$ cat config.mk
export PLATFORM = ihp-sg13g2
export DESIGN_NAME = load_store_unit
export DESIGN_NICKNAME = d
export VERILOG_FILES = /design/src/rtl/load_store_unit.sv
export SDC_FILE = /design/constraint.sdc
export NUM_CORES = 1
export LEC_CHECK = 0
export ABC_AREA = 1
export BUFFER_PORTS_ARGS = -buffer_cell sg13g2_buf_2
export CELL_PAD_IN_SITES_DETAIL_PLACEMENT = 0
export CELL_PAD_IN_SITES_GLOBAL_PLACEMENT = 1
export CORE_MARGIN = 22
export CORE_UTILIZATION = 39
export DETAILED_ROUTE_END_ITERATION = 7
export MAX_ROUTING_LAYER = Metal4
export PLACE_DENSITY = 0.9
export SLEW_MARGIN = 40
export SYNTH_ARGS = -nofsm -noshare
export SYNTH_HDL_FRONTEND = slang
export SYNTH_SLANG_ARGS = --single-unit
export TNS_END_PERCENT = 50
$ cat constraint.sdc
create_clock -name clk -period 1.3 [get_ports clk]
set_input_delay 0.26 -clock clk [delete_from_list [all_inputs] [get_ports clk]]
set_output_delay 0.26 -clock clk [all_outputs]
set_load 0.02 [all_outputs]
$ cat src/rtl/load_store_unit.sv
// Load/store unit: turns typed pipeline accesses into word-aligned OBI requests and returns extended load data.
// Optional macro LSU_MISALIGN_CHECK_EN enables rejection of misaligned/illegal accesses.
module load_store_unit #(
  parameter int WIDTH = 32
) (
  input  logic             clk,
  input  logic             rst,
  input  logic             lsu_req_i,
  input  logic             lsu_we_i,
  input  logic [1:0]       lsu_type_i,
  input  logic             lsu_sign_ext_i,
  input  logic [WIDTH-1:0] lsu_addr_i,
  input  logic [WIDTH-1:0] lsu_wdata_i,
  output logic             lsu_stall_o,
  output logic             lsu_rvalid_o,
  output logic [WIDTH-1:0] lsu_rdata_o,
  output logic             lsu_err_o,
  output logic             lsu_misaligned_o,
  output logic             core_valid_o,
  input  logic             core_ready_i,
  output logic [WIDTH-1:0] core_addr_o,
  output logic             core_we_o,
  output logic [3:0]       core_be_o,
  output logic [WIDTH-1:0] core_wdata_o,
  input  logic             resp_valid_i,
  input  logic [WIDTH-1:0] resp_rdata_i,
  input  logic             resp_err_i
);

  typedef enum logic [1:0] {IDLE, REQ, RESP, DONE} state_t;

  state_t           r_state;
  state_t           w_state_nxt;
  logic [1:0]       w_type_eff;
  logic [1:0]       w_off;
  logic             w_reject;
  logic             w_accept;
  logic [3:0]       w_be;
  logic [WIDTH-1:0] w_wdata;

  logic             r_we;
  logic [1:0]       r_type;
  logic             r_sign;
  logic [1:0]       r_off;
  logic [WIDTH-1:0] r_addr;
  logic [3:0]       r_be;
  logic [WIDTH-1:0] r_wdata;
  logic [WIDTH-1:0] r_rdata;
  logic             r_err;
  logic             r_misaligned;

  function automatic logic [WIDTH-1:0] extract_load(input logic [WIDTH-1:0] word,
                                                    input logic [1:0]       typ,
                                                    input logic             sgn,
                                                    input logic [1:0]       off);
    logic [WIDTH-1:0] sh;
    sh = word >> {off, 3'b000};
    case (typ)
      2'b00:   extract_load = {{(WIDTH-8){sgn & sh[7]}}, sh[7:0]};
      2'b01:   extract_load = {{(WIDTH-16){sgn & sh[15]}}, sh[15:0]};
      default: extract_load = sh;
    endcase
  endfunction

`ifdef LSU_MISALIGN_CHECK_EN
  always_comb begin
    w_type_eff = lsu_type_i;
    w_off      = lsu_addr_i[1:0];
    case (lsu_type_i)
      2'b01:   w_reject = lsu_addr_i[0];
      2'b10:   w_reject = |lsu_addr_i[1:0];
      2'b11:   w_reject = 1'b1;
      default: w_reject = 1'b0;
    endcase
  end
`else
  // Without checking, the offset is forced to the natural alignment of the size.
  always_comb begin
    w_reject   = 1'b0;
    w_type_eff = (lsu_type_i == 2'b11) ? 2'b10 : lsu_type_i;
    case (w_type_eff)
      2'b00:   w_off = lsu_addr_i[1:0];
      2'b01:   w_off = {lsu_addr_i[1], 1'b0};
      default: w_off = 2'b00;
    endcase
  end
`endif

  always_comb begin
    case (w_type_eff)
      2'b00: begin
        w_be    = 4'b0001 << w_off;
        w_wdata = {4{lsu_wdata_i[7:0]}};
      end
      2'b01: begin
        w_be    = w_off[1] ? 4'b1100 : 4'b0011;
        w_wdata = {2{lsu_wdata_i[15:0]}};
      end
      default: begin
        w_be    = 4'b1111;
        w_wdata = lsu_wdata_i;
      end
    endcase
  end

  assign w_accept = (r_state == IDLE) && lsu_req_i && !w_reject;

  always_comb begin
    w_state_nxt = r_state;
    case (r_state)
      IDLE:    if (w_accept) w_state_nxt = REQ;
      REQ:     if (core_ready_i) w_state_nxt = RESP;
      RESP:    if (resp_valid_i) w_state_nxt = DONE;
      default: w_state_nxt = IDLE;
    endcase
  end

  always_comb begin
    case (r_state)
      IDLE:    lsu_stall_o = w_accept;
      REQ:     lsu_stall_o = 1'b1;
      RESP:    lsu_stall_o = 1'b1;
      default: lsu_stall_o = 1'b0;
    endcase
  end

  // p0: request capture, response capture
  always_ff @(posedge clk) begin
    if (rst) begin
      r_state      <= IDLE;
      r_we         <= 1'b0;
      r_type       <= 2'b00;
      r_sign       <= 1'b0;
      r_off        <= 2'b00;
      r_addr       <= '0;
      r_be         <= 4'b0000;
      r_wdata      <= '0;
      r_rdata      <= '0;
      r_err        <= 1'b0;
      r_misaligned <= 1'b0;
    end else begin
      r_state      <= w_state_nxt;
      r_misaligned <= (r_state == IDLE) && lsu_req_i && w_reject;
      if (w_accept) begin
        r_we    <= lsu_we_i;
        r_type  <= w_type_eff;
        r_sign  <= lsu_sign_ext_i;
        r_off   <= w_off;
        r_addr  <= {lsu_addr_i[WIDTH-1:2], 2'b00};
        r_be    <= w_be;
        r_wdata <= w_wdata;
      end
      if ((r_state == RESP) && resp_valid_i) begin
        r_err   <= resp_err_i;
        r_rdata <= (resp_err_i || r_we) ? '0 : extract_load(resp_rdata_i, r_type, r_sign, r_off);
      end
    end
  end

  assign core_valid_o     = (r_state == REQ);
  assign core_addr_o      = r_addr;
  assign core_we_o        = r_we;
  assign core_be_o        = r_be;
  assign core_wdata_o     = r_wdata;
  assign lsu_rvalid_o     = (r_state == DONE);
  assign lsu_rdata_o      = r_rdata;
  assign lsu_err_o        = r_err;
  assign lsu_misaligned_o = r_misaligned;

endmodule

$ cat ihp-sg13g2_excerpts/config.mk
# Excerpt of ihp-sg13g2/config.mk
# The design's config.mk overrides what is set with ?=.
export DONT_USE_CELLS += \
sg13g2_lgcp_1 \
sg13g2_sighold \
sg13g2_slgcp_1 \
sg13g2_dfrbp_2
export IO_PLACER_V ?= Metal2
export IO_PLACER_H ?= Metal3
export CORE_MARGIN ?= 17.5
export PLACE_DENSITY ?= 0.65
export MIN_ROUTING_LAYER    ?= Metal2
export MAX_ROUTING_LAYER    ?= Metal5
$ cat ihp-sg13g2_excerpts/tech.lef
# Excerpt of ihp-sg13g2/lef/sg13g2_tech.lef
LAYER Metal1
  TYPE ROUTING ;
  DIRECTION HORIZONTAL ;
  PITCH 0.42 ;
  WIDTH 0.16 ;
END Metal1
LAYER Metal2
  TYPE ROUTING ;
  DIRECTION VERTICAL ;
  PITCH 0.48 ;
  WIDTH 0.20 ;
END Metal2
LAYER Metal3
  TYPE ROUTING ;
  DIRECTION HORIZONTAL ;
  PITCH 0.42 ;
  WIDTH 0.20 ;
END Metal3
LAYER Metal4
  TYPE ROUTING ;
  DIRECTION VERTICAL ;
  PITCH 0.48 ;
  WIDTH 0.20 ;
END Metal4
LAYER Metal5
  TYPE ROUTING ;
  DIRECTION HORIZONTAL ;
  PITCH 0.42 ;
  WIDTH 0.20 ;
END Metal5
# Excerpt of ihp-sg13g2/lef/sg13g2_stdcell.lef
SITE CoreSite
  CLASS CORE ;
  SIZE 0.48 BY 3.78 ;
END CoreSite
$ cat ihp-sg13g2_excerpts/setRC.tcl
# Excerpt of ihp-sg13g2/setRC.tcl
# Resistance in kohm and capacitance in pF, per um of wire. Final timing uses extracted values instead.
set_layer_rc -layer Metal2 -resistance 2.53519E-03 -capacitance 1.69121E-04
set_layer_rc -layer Metal3 -resistance 1.54329E-03 -capacitance 1.82832E-04
set_layer_rc -layer Metal4 -resistance 6.31424E-04 -capacitance 1.66454E-04
set_layer_rc -layer Metal5 -resistance 6.84051E-04 -capacitance 8.57431E-05
set_wire_rc -signal -resistance 2.07259E-03 -capacitance 1.73072E-04
set_wire_rc -clock -resistance 2.48603E-03 -capacitance 1.44812E-04
$ cat ihp-sg13g2_excerpts/cells.lib
/* Excerpt of the cell library that the flow read, with its values unchanged. It holds, for a
   selection of cell families, the type with the most total area after synthesis (run 1). It also
   covers part of the worst setup path after synthesis (run 1). Delay tables are given for some arcs
   of that path. The other tables are samples, cut to their first index points. Other cells,
   attributes and tables are omitted. */
/* ihp-sg13g2/lib/sg13g2_stdcell_typ_1p20V_25C.lib */
library (sg13g2_stdcell_typ_1p20V_25C) {
  delay_model : table_lookup;
  capacitive_load_unit (1,pf);
  leakage_power_unit : "1pW";
  time_unit : "1ns";
  voltage_unit : "1V";
  nom_temperature : 25;
  nom_voltage : 1.2;
  operating_conditions (sg13g2_stdcell_typ_1p20V_25C) {
    process : 1;
    temperature : 25;
    voltage : 1.2;
  }
  power_lut_template (POWER_7x7ds1) {
    variable_1 : input_transition_time;
    variable_2 : total_output_net_capacitance;
  }
  lu_table_template (TIMING_DELAY_7x7ds1) {
    variable_1 : input_net_transition;
    variable_2 : total_output_net_capacitance;
  }
  power_lut_template (passive_POWER_7x1ds1) {
    variable_1 : input_transition_time;
  }
  cell (sg13g2_a21oi_1) {
    area : 9.072;
    cell_leakage_power : 114.477;
    pin (Y) {
      direction : "output";
      function : "!((A1*A2)+B1)";
      internal_power () {
        related_pin : "B1";
        rise_power (POWER_7x7ds1) {
          index_1 ("0.0186, 0.0966");
          index_2 ("0.001, 0.0234, 0.039");
          values ( \
            "0.00220478, 0.00264468, 0.0026041", \
            "0.00214634, 0.00240001, 0.00244723" \
          );
        }
      }
    }
    pin (A1) {
      direction : "input";
      capacitance : 0.00301392;
    }
    pin (A2) {
      direction : "input";
      capacitance : 0.00304949;
    }
    pin (B1) {
      direction : "input";
      capacitance : 0.00287829;
    }
  }
  cell (sg13g2_buf_1) {
    area : 7.2576;
    pin (X) {
      direction : "output";
      function : "A";
      timing () {
        related_pin : "A";
        timing_sense : positive_unate;
        timing_type : combinational;
        cell_rise (TIMING_DELAY_7x7ds1) {
          index_1 ("0.0186, 0.0966, 0.174, 0.3294, 0.6408, 1.263, 2.5074");
          index_2 ("0.001, 0.0234, 0.039, 0.0648, 0.108, 0.18, 0.3");
          values ( \
            "0.0497009, 0.115315, 0.158891, 0.230819, 0.350969, 0.551218, 0.884669", \
            "0.0829743, 0.149228, 0.192875, 0.26469, 0.385024, 0.585176, 0.91895", \
            "0.103788, 0.170779, 0.214343, 0.286279, 0.406452, 0.606907, 0.940268", \
            "0.132908, 0.202704, 0.246186, 0.317797, 0.437829, 0.63809, 0.971759", \
            "0.172056, 0.249008, 0.292117, 0.363637, 0.483223, 0.683356, 1.01661", \
            "0.224761, 0.315172, 0.358203, 0.429152, 0.5489, 0.747993, 1.08054", \
            "0.295565, 0.406667, 0.45348, 0.525325, 0.64542, 0.845755, 1.1786" \
          );
        }
      }
    }
    pin (A) {
      direction : "input";
      capacitance : 0.00226339;
    }
  }
  cell (sg13g2_dfrbpq_1) {
    area : 48.9888;
    cell_leakage_power : 510.516;
    pin (Q) {
      direction : "output";
      function : "IQ";
    }
    pin (CLK) {
      direction : "input";
      capacitance : 0.00276968;
      internal_power () {
        rise_power (passive_POWER_7x1ds1) {
          index_1 ("0.0186, 0.0966, 0.174");
          values ( \
            "0.0110468, 0.0106605, 0.0106869" \
          );
        }
      }
    }
    pin (D) {
      direction : "input";
      capacitance : 0.00141962;
    }
    pin (RESET_B) {
      direction : "input";
      capacitance : 0.00508666;
    }
    ff (IQ,IQN) {
      clear : "RESET_B'";
      clocked_on : "CLK";
      next_state : "D";
    }
  }
  cell (sg13g2_nand2_1) {
    area : 7.2576;
    pin (Y) {
      direction : "output";
      function : "!(A*B)";
      timing () {
        related_pin : "B";
        timing_sense : negative_unate;
        timing_type : combinational;
        cell_fall (TIMING_DELAY_7x7ds1) {
          index_1 ("0.0186, 0.0966, 0.174, 0.3294, 0.6408, 1.263, 2.5074");
          index_2 ("0.001, 0.0234, 0.039, 0.0648, 0.108, 0.18, 0.3");
          values ( \
            "0.0350609, 0.128175, 0.191859, 0.297118, 0.473446, 0.766725, 1.25585", \
            "0.0596944, 0.16506, 0.229528, 0.335047, 0.5114, 0.805367, 1.2942", \
            "0.0739712, 0.196359, 0.264002, 0.370969, 0.547623, 0.84148, 1.33094", \
            "0.0923331, 0.247586, 0.323694, 0.43819, 0.618674, 0.913244, 1.40263", \
            "0.116725, 0.327295, 0.421046, 0.55329, 0.750662, 1.05624, 1.54838", \
            "0.151386, 0.445147, 0.56843, 0.735453, 0.970356, 1.31214, 1.83084", \
            "0.202186, 0.606791, 0.781096, 1.00635, 1.30755, 1.72415, 2.31785" \
          );
        }
      }
    }
    pin (A) {
      direction : "input";
      capacitance : 0.00288593;
    }
    pin (B) {
      direction : "input";
      capacitance : 0.00297812;
    }
  }
  cell (sg13g2_o21ai_1) {
    area : 9.072;
    cell_leakage_power : 126.64;
    pin (Y) {
      direction : "output";
      function : "!((A1+A2)*B1)";
    }
    pin (A1) {
      direction : "input";
      capacitance : 0.00337155;
    }
    pin (A2) {
      direction : "input";
      capacitance : 0.0033406;
    }
    pin (B1) {
      direction : "input";
      capacitance : 0.00320963;
    }
  }
}
-- Word-level counts from Yosys, hierarchy flattened
Index checks and enable logic that the tools add are counted.
- bitwise gates (word level): 2
- shift operators: 2
- reductions and logical operators: 8
- equality and inequality tests: 9
- muxes and demuxes: 12
- operators with widths (operator ; number):
    $pmux 32 s2 ; 2
    $mux 32 ; 1
    $shr 32x5->32 ; 1
    $mux 2 ; 4
    $pmux 4 s2 ; 1
    $eq 2x1->1 const B ; 3
    $eq 2x2->1 const B ; 3
    $logic_not 2->1 ; 3
    $pmux 2 s3 ; 1
    $mux 4 ; 1
    $ne 2x1->1 const B ; 2
    $pmux 2 s2 ; 1
    $shl 1x2->4 const A ; 1
    $reduce_and 3->1 ; 1
    $and 1x1->1 ; 2
    $logic_and 1x1->1 ; 2
    $ne 2x2->1 const B ; 1
    $pmux 1 s2 ; 1
    $reduce_or 2->1 ; 1
    $logic_or 1x1->1 ; 1
- output and inout bits: 106
- flip-flop bits (word level): 107
- word-level logic and storage cells: 43
- bits of input ports: 106

-- Depth between registers and ports, before layout
Gate-level depths: netlist (run 1).
- depth after elaboration: 6
- gate-level depth with buffers: 10
- gate-level depth less buffers: 8

-- Worst setup path before layout (run 1)
OpenSTA, ideal clock, no wires.
- kind: register to output
- start point: register r_state[1]
- end point: output lsu_stall_o
- stages on the path, launching flop included: 8
- path buffers: 4
- data arrival time: 828 ps
- slack: 212 ps
- required time: 1040 ps
- cells stage by stage: dfrbpq_1 -> buf_8 -> nor2_1 -> nand2_1 -> buf_2 -> buf_2 -> buf_1 -> nand2_1
- longest elaborated chain between the ends: 3
- elaborated cells on any way between the ends: 6
- those cells by class: 2 x eq/ne; 1 x mux; 3 x reduce/logical
- RTL lines (what ; line ; text):
    start, declared ; 32 ; state_t r_state;
    start signal, assigned ; 142 ; r_state <= w_state_nxt;
    $eq 2x1->1, or another cell as far along ; 119 ; case (r_state)
    $reduce_or 2->1 (no line) or $logic_and 1x1->1 (tied branches) ; - ;
    $pmux 1 s2 * ; 119 ;
    end, declared ; 14 ; output logic lsu_stall_o,
Mark *: on every way between the ends. The rest lies on a longest branch, timed or not.

-- Worst setup path after layout (run 1)
Ends and elaborated chain as after synthesis.

-- Cells and area after synthesis (run 1), for the excerpt's cell types
- cells by type (cell type ; number ; area of all instances (um2)):
    dfrbpq_1 ; 107 ; 5241.8
    a21oi_1 ; 125 ; 1134.0
    o21ai_1 ; 95 ; 861.8
    nand2_1 ; 110 ; 798.3
    buf_1 ; 34 ; 246.8
    types not in the excerpt (19) ; 190 ; 1617.8
    all cells ; 661 ; 9900.5

-- Slew, load and delay along the worst setup path after synthesis (run 1)
OpenSTA, ideal clock, no wires.
- kind: register to output
- launch clock arrival: 0.0000 ns
- arc by arc (cell type ; arc ; edges ; slew at the input (ns) ; load (pF) ; arc delay (ns)):
    dfrbpq_1 ; CLK to Q ; rise to rise ; 0.0000 ; 0.0087 ; 0.1698
    buf_8 ; A to X ; rise to rise ; 0.0467 ; 0.0210 ; 0.0774
    nor2_1 ; A to Y ; rise to fall ; 0.0253 ; 0.0051 ; 0.0370
    nand2_1 ; A to Y ; fall to rise ; 0.0331 ; 0.0027 ; 0.0317
    buf_2 ; A to X ; rise to rise ; 0.0240 ; 0.0170 ; 0.0833
    buf_2 ; A to X ; rise to rise ; 0.0463 ; 0.0266 ; 0.1088
    buf_1 ; A to X ; rise to rise ; 0.0654 ; 0.0310 ; 0.1568
    nand2_1 ; B to Y ; rise to fall ; 0.1343 ; 0.0200 ; 0.1631
- data arrival time: 0.8277 ns
- required time: 1.0400 ns
- slack: 0.2123 ns

==> run metrics, run 1 <==
max-slew violation count 0; via-per-instance ratio 5.20; maximum VDD drop 8840 uV; Multi-input gate area 3750 sq um; total CTS buffers 17; synthesis-stage register bit count 107; Setup TNS 0 ns; Worst Tran Pin Value 0.244 ns; worst reg2reg path endpoint lsu_rdata_o[28]$_SDFFE_PP0P_; CTS tree done; initial cell density of the core 40.2%; gr ovfl total 0; drt pass-1 iters 4; ANT cells 0; PwrDens 643 nW/um^2; Crit path arrival time 0.93 ns; Hold-fix buffers, CTS 0; CP Capture Type primary output; Seq/Total Area, Yosys 52.9%; r2r worst-path depth 10; Layout area overhead 36.9%; final WL 26,200 microns; max-fanout violation count 1; largest net degree at the start of global routing 17; static leakage 0.758 uW; Data required, critical path 1.04 ns; DRT iter0 DRCs 207; Crit Path Class register to primary output; Remaining DRCs 0; failing checks max-fanout violations; Worst Hold Class primary input to register; setup bufs post-CTS 0; CTS H-tree depth 4; Die Ht 203 microns; Rows 41; crit path from r_state[1]$_SDFFE_PP0P_; unique cell type count in the Yosys netlist 24; final setup fails 0; commonest non-fill, non-tap cell in the layout buf_2; Die Width 203 microns; DP HPWL 22,000 microns; root buffer cell buf_8; Fillers 1,465; first-pass GRT wire length 38,800 microns; Setup Skew 0.0183 ns; routed len/inst 25.4 microns; Final Hold Viols 0; Final nets 1,132; Final GP Congestion 0.728; vias in the first global route 5,636; commonest cells after routing, fill and taps aside buf_2 (220), a21oi_1 (125), nand2_1 (109), tiehi (107), dfrbpq_1 (106); maximum clock rate 0.839 GHz; CTS sink count 107; Clock transition at path regs 0.03 ns; Cells after Synth 661; Worst R2R Start r_off[0]$_SDFFE_PP0P_; cells resized by post-CTS repair 0; RSZ-0062 raised after global routing no; Port Buffers 208; I/O Pins 212; Total Routing Usage GR 11.6%; Skew-Pair Late Insertion Delay 0.31 ns; Period Utilization, post-route 91.7%; Core Box Area 24,600 sq um; crit path max fanout 7; die area 41,300 sq um; Slew HR 90.3%; Routed Antenna Nets 0; hold depth 3; # Max-Cap Violations 0; tap cells 0; hold slack 0.134 ns; post-synthesis cell area 9900 sq um; reg2reg setup slack 0.12 ns; outcome complete, but fails checks; clock buffer depth 2; layout cell share with drive strength beyond 1 24.7%; Mapped Avg Cell Area 15.0 sq um; min cycle time layout 1.19 ns; initial antenna violation count 0; Syn. warnings 1; CP endpoint lsu_stall_o; CP startpoint kind register; FF/Latch Area 5240 sq um; via count 5,351
Yosys cell counts (all sizes together):
library cell,count,area [sq um]
a21oi,125,1130
nand2,111,809
dfrbpq,107,5240
o21ai,95,862
inv,62,345
buf,56,555
nand3,26,236
nor2,25,189
nand2b,24,218
a22oi,18,195
nor3,7,70.8
and2,1,9.07
and3,1,12.7
nor2b,1,9.07
tiehi,1,7.26
tielo,1,7.26
metal layers:
metal   wire length, microns  track usage [%]  part of all wire, %  vias to the layer above
Metal4                   771            0.128                  2.9                        0
Metal1                     -                -                    -                     2898
Metal5                     0                -                    0                        -
Metal2                 14100             21.2                   54                     2343
Metal3                 11300             13.0                   43                      110
through the flow:
stage / worst slack [ns] / util, % / cell area, sq um / total power (uW) / cells
after detailed placement: 0.131 / 51.8 / 12800 / 5940 / 1007
after CTS: 0.0209 / 55.0 / 13500 / 8770 / 1029
after global routing: 0.0184 / 55.0 / 13600 / 9030 / 1029
after global placement: 0.169 / 51.8 / 12800 / 5930 / 1007
final: 0.108 / 55.0 / 13600 / 8710 / 1029
after floorplan: 0.212 / - / 10700 / 5470 / 769
state kept, by name, summed over array words and instances, names as in the netlist, 2 cells and up:
signal,cells
core_addr_o,30
core_be_o,4
core_wdata_o,32
lsu_rdata_o,32
r_off,2
r_state,2
r_type,2
final cells by class:
type,count,share of cell area [%]
Tie cell,110,5.89
Clock buffer,17,5.53
Clock inverter,5,0.201
Inverter,62,2.54
Sequential cell,107,38.7
Multi-Input combinational cell,434,27.7
Timing Repair Buffer,294,19.5
critical path, cell delays in order, from the launching register on:
cell	delay (ns)
dfrbpq_1	0.23
nor2_2	0.10
nand2_2	0.07
buf_4	0.10
nand2_1	0.04
buf_2	0.11
logic make-up after synthesis:
logic type | synth area share (%)
AO/OA/AOI/OAI | 22.1
buffers and inverters | 9.09
flip-flops | 52.9
other | 0.147
AND/OR/NAND/NOR | 15.7
worst min path at each step:
stage / start / to
final: lsu_wdata_i[19] / core_wdata_o[19]$_SDFFE_PP0P_
after global routing: lsu_addr_i[29] / core_addr_o[29]$_SDFFE_PP0P_
after CTS: lsu_wdata_i[19] / core_wdata_o[19]$_SDFFE_PP0P_
after global placement: core_addr_o[21]$_SDFFE_PP0P_ / core_addr_o[21]$_SDFFE_PP0P_
after floorplan: r_sign$_SDFFE_PP0P_ / r_sign$_SDFFE_PP0P_
after detailed placement: lsu_err_o$_SDFFE_PP0P_ / lsu_err_o$_SDFFE_PP0P_
power breakdown:
group	total [uW]	switching (uW)	internal, uW
Sequential	4810	78.6	4730
Combinational	1100	677	424
Clock	2800	944	1850
Note: power is estimated with default switching activity, not from simulation.
==> run 2: changes to the inputs <==
--- a/config.mk
+++ b/config.mk
@@ -10,10 +10,11 @@
 export CELL_PAD_IN_SITES_DETAIL_PLACEMENT = 0
 export CELL_PAD_IN_SITES_GLOBAL_PLACEMENT = 1
 export CORE_MARGIN = 22
-export CORE_UTILIZATION = 39
+export CORE_UTILIZATION = 40
+export CTS_BUF_LIST = sg13g2_buf_4
 export DETAILED_ROUTE_END_ITERATION = 7
 export MAX_ROUTING_LAYER = Metal4
-export PLACE_DENSITY = 0.9
+export PLACE_DENSITY = 0.92
 export SLEW_MARGIN = 40
 export SYNTH_ARGS = -nofsm -noshare
 export SYNTH_HDL_FRONTEND = slang
==> run metrics, run 2 (synthesized netlist as in run 1, its figures left out) <==
CP peak stage delay 0.22 ns; min cycle time layout 1.19 ns; Crit Path Class register to primary output; die area 40,500 sq um; initial cell density of the core 40.7%; Final nets 1,134; first-pass GRT wire length 37,400 microns; Core Box Area 24,300 sq um; Skew-Pair Late Insertion Delay 0.30 ns; r2r worst-path depth 7; gr ovfl total 0; commonest non-fill, non-tap cell in the layout buf_2; CP Capture Type primary output; Port Buffers 208; max-slew violation count 0; CP startpoint kind register; Die Width 201 microns; layout cell share with drive strength beyond 1 24.7%; failing checks max-fanout violations; Setup TNS 0 ns; Rows 41; routed len/inst 24.8 microns; Period Utilization, post-route 91.7%; Final Hold Viols 0; CTS H-tree depth 4; final core area utilization 53.6%; CTS tree done; tap cells 0; Placed Area 12,700 sq um; DP HPWL 21,500 microns; drt pass-1 iters 4; Clock transition at path regs 0.05 ns; Total Routing Usage GR 11.6%; Design Power 7090 uW; Data required, critical path 1.04 ns; final setup fails 0; max-fanout violation count 1; Setup Skew 0.00578 ns; Remaining DRCs 0; commonest cells after routing, fill and taps aside buf_2 (220), a21oi_1 (125), nand2_1 (109), tiehi (107), dfrbpq_1 (105); root buffer cell buf_4; total CTS buffers 17; Cell Chain, Critical Path nor2_2 -> nand2_2 -> buf_4 -> nand2_1 -> buf_2; Critical Path Slowest Stage Cell dfrbpq_2; hold depth 2; I/O Pins 212; static leakage 0.749 uW; hold slack 0.118 ns; Layout area overhead 31.7%; # Max-Cap Violations 0; final WL 25,600 microns; Final GP Congestion 0.715; Worst Tran Pin Value 0.215 ns; outcome complete, but fails checks; initial antenna violation count 0; Worst Hold Class primary input to register; ANT cells 0; RSZ-0062 raised after global routing no; maximum clock rate 0.839 GHz; clock buffer depth 2; Crit path arrival time 0.93 ns; Routed Antenna Nets 0; via count 5,374; DRT iter0 DRCs 253; maximum VDD drop 10,600 uV; crit path max fanout 8; Slew HR 91.4%; fin area 13,000 sq um; Die Ht 201 microns; via-per-instance ratio 5.21; largest net degree at the start of global routing 17; CTS sink count 107; vias in the first global route 5,563; PwrDens 544 nW/um^2
-- run 2: cell type report --
cell class | instances | area (sq um)
timing repair buffer | 296 | 2620
clock inverter | 5 | 27.2
tie | 110 | 798
multi-input combinational | 434 | 3750
inverter | 62 | 345
clock buffer | 17 | 247
fill | 1517 | 11300
sequential | 107 | 5250
-- run 2: worst max-delay path: cells and delay by family (launching register included) --
kind,cells,cell delay (ns)
flip-flops,1,0.22
buffers and inverters,2,0.22
AND/OR/NAND/NOR,3,0.19
-- run 2: final timing paths --
| kind | slack, ns | from | to |
|---|---|---|---|
| worst min register to register | 0.29 | core_addr_o[15]$_SDFFE_PP0P_ | core_addr_o[15]$_SDFFE_PP0P_ |
| worst min-delay path | 0.12 | rst | core_wdata_o[23]$_SDFFE_PP0P_ |
| worst max-delay path | 0.11 | r_state[1]$_SDFFE_PP0P_ | lsu_stall_o |
| worst max register to register | 0.13 | r_off[0]$_SDFFE_PP0P_ | lsu_rdata_o[22]$_SDFFE_PP0P_ |
-- run 2: routing by layer --
layer | vias up | global-route usage, % | wire length (microns)
Metal5 | - | - | 0
Metal4 | 0 | 0 | 595
Metal3 | 82 | 13.2 | 11300
Metal2 | 2397 | 21.0 | 13700
Metal1 | 2895 | - | -
-- run 2: timing repair --
action,CTS,global route
resized for setup,2,3
hold buffers,0,0
pin swaps,1,0
setup buffers,1,1
endpoints found under the setup margin,1,10
endpoints found under the hold margin,0,0
-- run 2: report_power, final --
group	switching (uW)	internal, uW	total, uW
sequential	79.0	4710	4790
combinational	678	424	1100
clock	714	491	1210
total	1470	5620	7090
-- run 2: through the flow --
step	setup slack, ns	cells
after global placement	0.160	1007
after detailed placement	0.141	1007
after global routing	0.00931	1031
after CTS	0.0217	1030
final	0.108	1031
after floorplan	0.212	769
==> run 3: changes to the inputs <==
--- a/config.mk
+++ b/config.mk
@@ -10,11 +10,11 @@
 export CELL_PAD_IN_SITES_DETAIL_PLACEMENT = 0
 export CELL_PAD_IN_SITES_GLOBAL_PLACEMENT = 1
 export CORE_MARGIN = 22
-export CORE_UTILIZATION = 40
+export CORE_UTILIZATION = 35
 export CTS_BUF_LIST = sg13g2_buf_4
 export DETAILED_ROUTE_END_ITERATION = 7
 export MAX_ROUTING_LAYER = Metal4
-export PLACE_DENSITY = 0.92
+export PLACE_DENSITY_LB_ADDON = 0.08
 export SLEW_MARGIN = 40
 export SYNTH_ARGS = -nofsm -noshare
 export SYNTH_HDL_FRONTEND = slang
==> run metrics, run 3 (synthesized netlist as in run 1, its figures left out) <==
outcome complete, but fails checks; failing checks max-fanout violations; max layer used Metal4; clock buffer depth 2; via count 5,350; # Max-Cap Violations 0; final setup fails 0; CTS tree done; Placed Area 12,700 sq um; reg2reg setup slack 0.13 ns; fin area 13,000 sq um; maximum clock rate 0.845 GHz; hold slack 0.129 ns; Worst Hold Path EP core_wdata_o[17]$_SDFFE_PP0P_; pre-CTS setup slack 0.0170 ns; routed len/inst 26.2 microns; Setup TNS 0 ns; Data required, critical path 1.04 ns; DR WL Metal3 11,500 microns; Worst Hold Class primary input to register; Setup WS post-layout 0.117 ns; CP peak stage delay 0.22 ns; Core Box Area 27,900 sq um; min cycle time layout 1.18 ns; crit path max fanout 7; total CTS buffers 17; Setup Skew 0.0103 ns; min-delay src lsu_wdata_i[17]; CP startpoint kind register; Hold-fix buffers, CTS 0; Die Ht 212 microns; Final nets 1,131; Worst Tran Pin Value 0.195 ns; via-per-instance ratio 5.20; Metal4 wire len 506 microns; Crit path arrival time 0.92 ns; initial cell density of the core 35.4%; Routed Antenna Nets 0; RSZ-0062 raised after global routing yes; die area 45,000 sq um; Port Buffers 208; max-fanout violation count 1; CTS H-tree depth 4; Layout area overhead 31.6%; tap cells 0; static leakage 0.979 uW; Clock transition at path regs 0.05 ns; Rows 44; Fillers 1,775; commonest cells after routing, fill and taps aside buf_2 (219), a21oi_1 (125), nand2_1 (109), tiehi (107), dfrbpq_1 (106); Final GP Congestion 0.715; Buf+Inv Stages, Crit Path 1; largest net degree at the start of global routing 17; Critical Path Slowest Stage Cell dfrbpq_2; PwrDens 545 nW/um^2; Final Hold Viols 0; first-pass GRT wire length 39,800 microns; final WL 26,900 microns; drt pass-1 iters 5; ANT cells 0; CP Capture Type primary output; Period Utilization, post-route 91.0%; hold depth 3; initial antenna violation count 0; maximum VDD drop 17,000 uV; Slew HR 92.2%; Top delay family on crit path simple AND/OR/NAND/NOR gates; worst reg2reg path endpoint lsu_rdata_o[1]$_SDFFE_PP0P_; vias in the first global route 5,667; Skew-Pair Late Insertion Delay 0.31 ns; Metal2 WL 14,900 microns; DP HPWL 22,800 microns; Design Power 7110 uW; I/O Pins 212; r2r worst-path depth 9; Total Routing Usage GR 11.0%; Remaining DRCs 0; Die Width 212 microns; root buffer cell buf_4; Crit Path Class register to primary output; max-slew violation count 0; CTS sink count 107; Worst R2R Start r_off[0]$_SDFFE_PP0P_; layout cell share with drive strength beyond 1 24.7%; gr ovfl total 0; commonest non-fill, non-tap cell in the layout buf_2; DRT iter0 DRCs 201; Cell Chain, Critical Path nor2_1 -> nand2_2 -> nand2_1 -> buf_2
[run 3: how the worst max path moves through the flow]
stage | startpoint | to | cells past startpoint
final | r_state[1]$_SDFFE_PP0P_ | lsu_stall_o | 4
after global routing | r_state[1]$_SDFFE_PP0P_ | lsu_stall_o | 4
after floorplan | r_state[1]$_SDFFE_PP0P_ | lsu_stall_o | 7
after detailed placement | resp_valid_i | lsu_rdata_o[12]$_SDFFE_PP0P_ | 7
after global placement | resp_valid_i | lsu_rdata_o[12]$_SDFFE_PP0P_ | 7
after CTS | r_state[1]$_SDFFE_PP0P_ | lsu_stall_o | 4
[run 3: cell type report]
class	count	area [sq um]	share of cell area (%)
tie	110	798	6.13
timing repair buffer	293	2620	20.1
sequential	107	5240	40.2
inverter	62	345	2.65
clock buffer	17	247	1.89
multi-input combinational	434	3750	28.8
clock inverter	5	27.2	0.209
[run 3: power breakdown]
part / total [uW] / internal, uW / switching (uW)
sequential: 4790 / 4710 / 80.4
combinational: 1110 / 426 / 684
clock: 1210 / 491 / 721
[run 3: routing by layer]
layer   track usage [%]  vias to the layer above
Metal1                -                     2894
Metal2             20.3                     2374
Metal3             12.2                       82
Metal4                0                        0
Metal5                -                        -
[run 3: tightest hold or removal path, stage by stage]
cell	delay [ns]
buf_2	0.06
nand2_1	0.04
a21oi_1	0.05
[run 3: per-stage QoR]
stage               utilization [%]  instances
finish                         46.6       1028
detailed placement             45.6       1005
CTS                            46.6       1027
global route                   46.6       1028
floorplan                         -        769
global placement               45.6       1005
[run 3: repair_timing]
action / CTS / global route
resized for setup: 0 / 3
setup endpoints to repair: 0 / 32
endpoints found under the hold margin: 0 / 0
setup buffers: 0 / 1
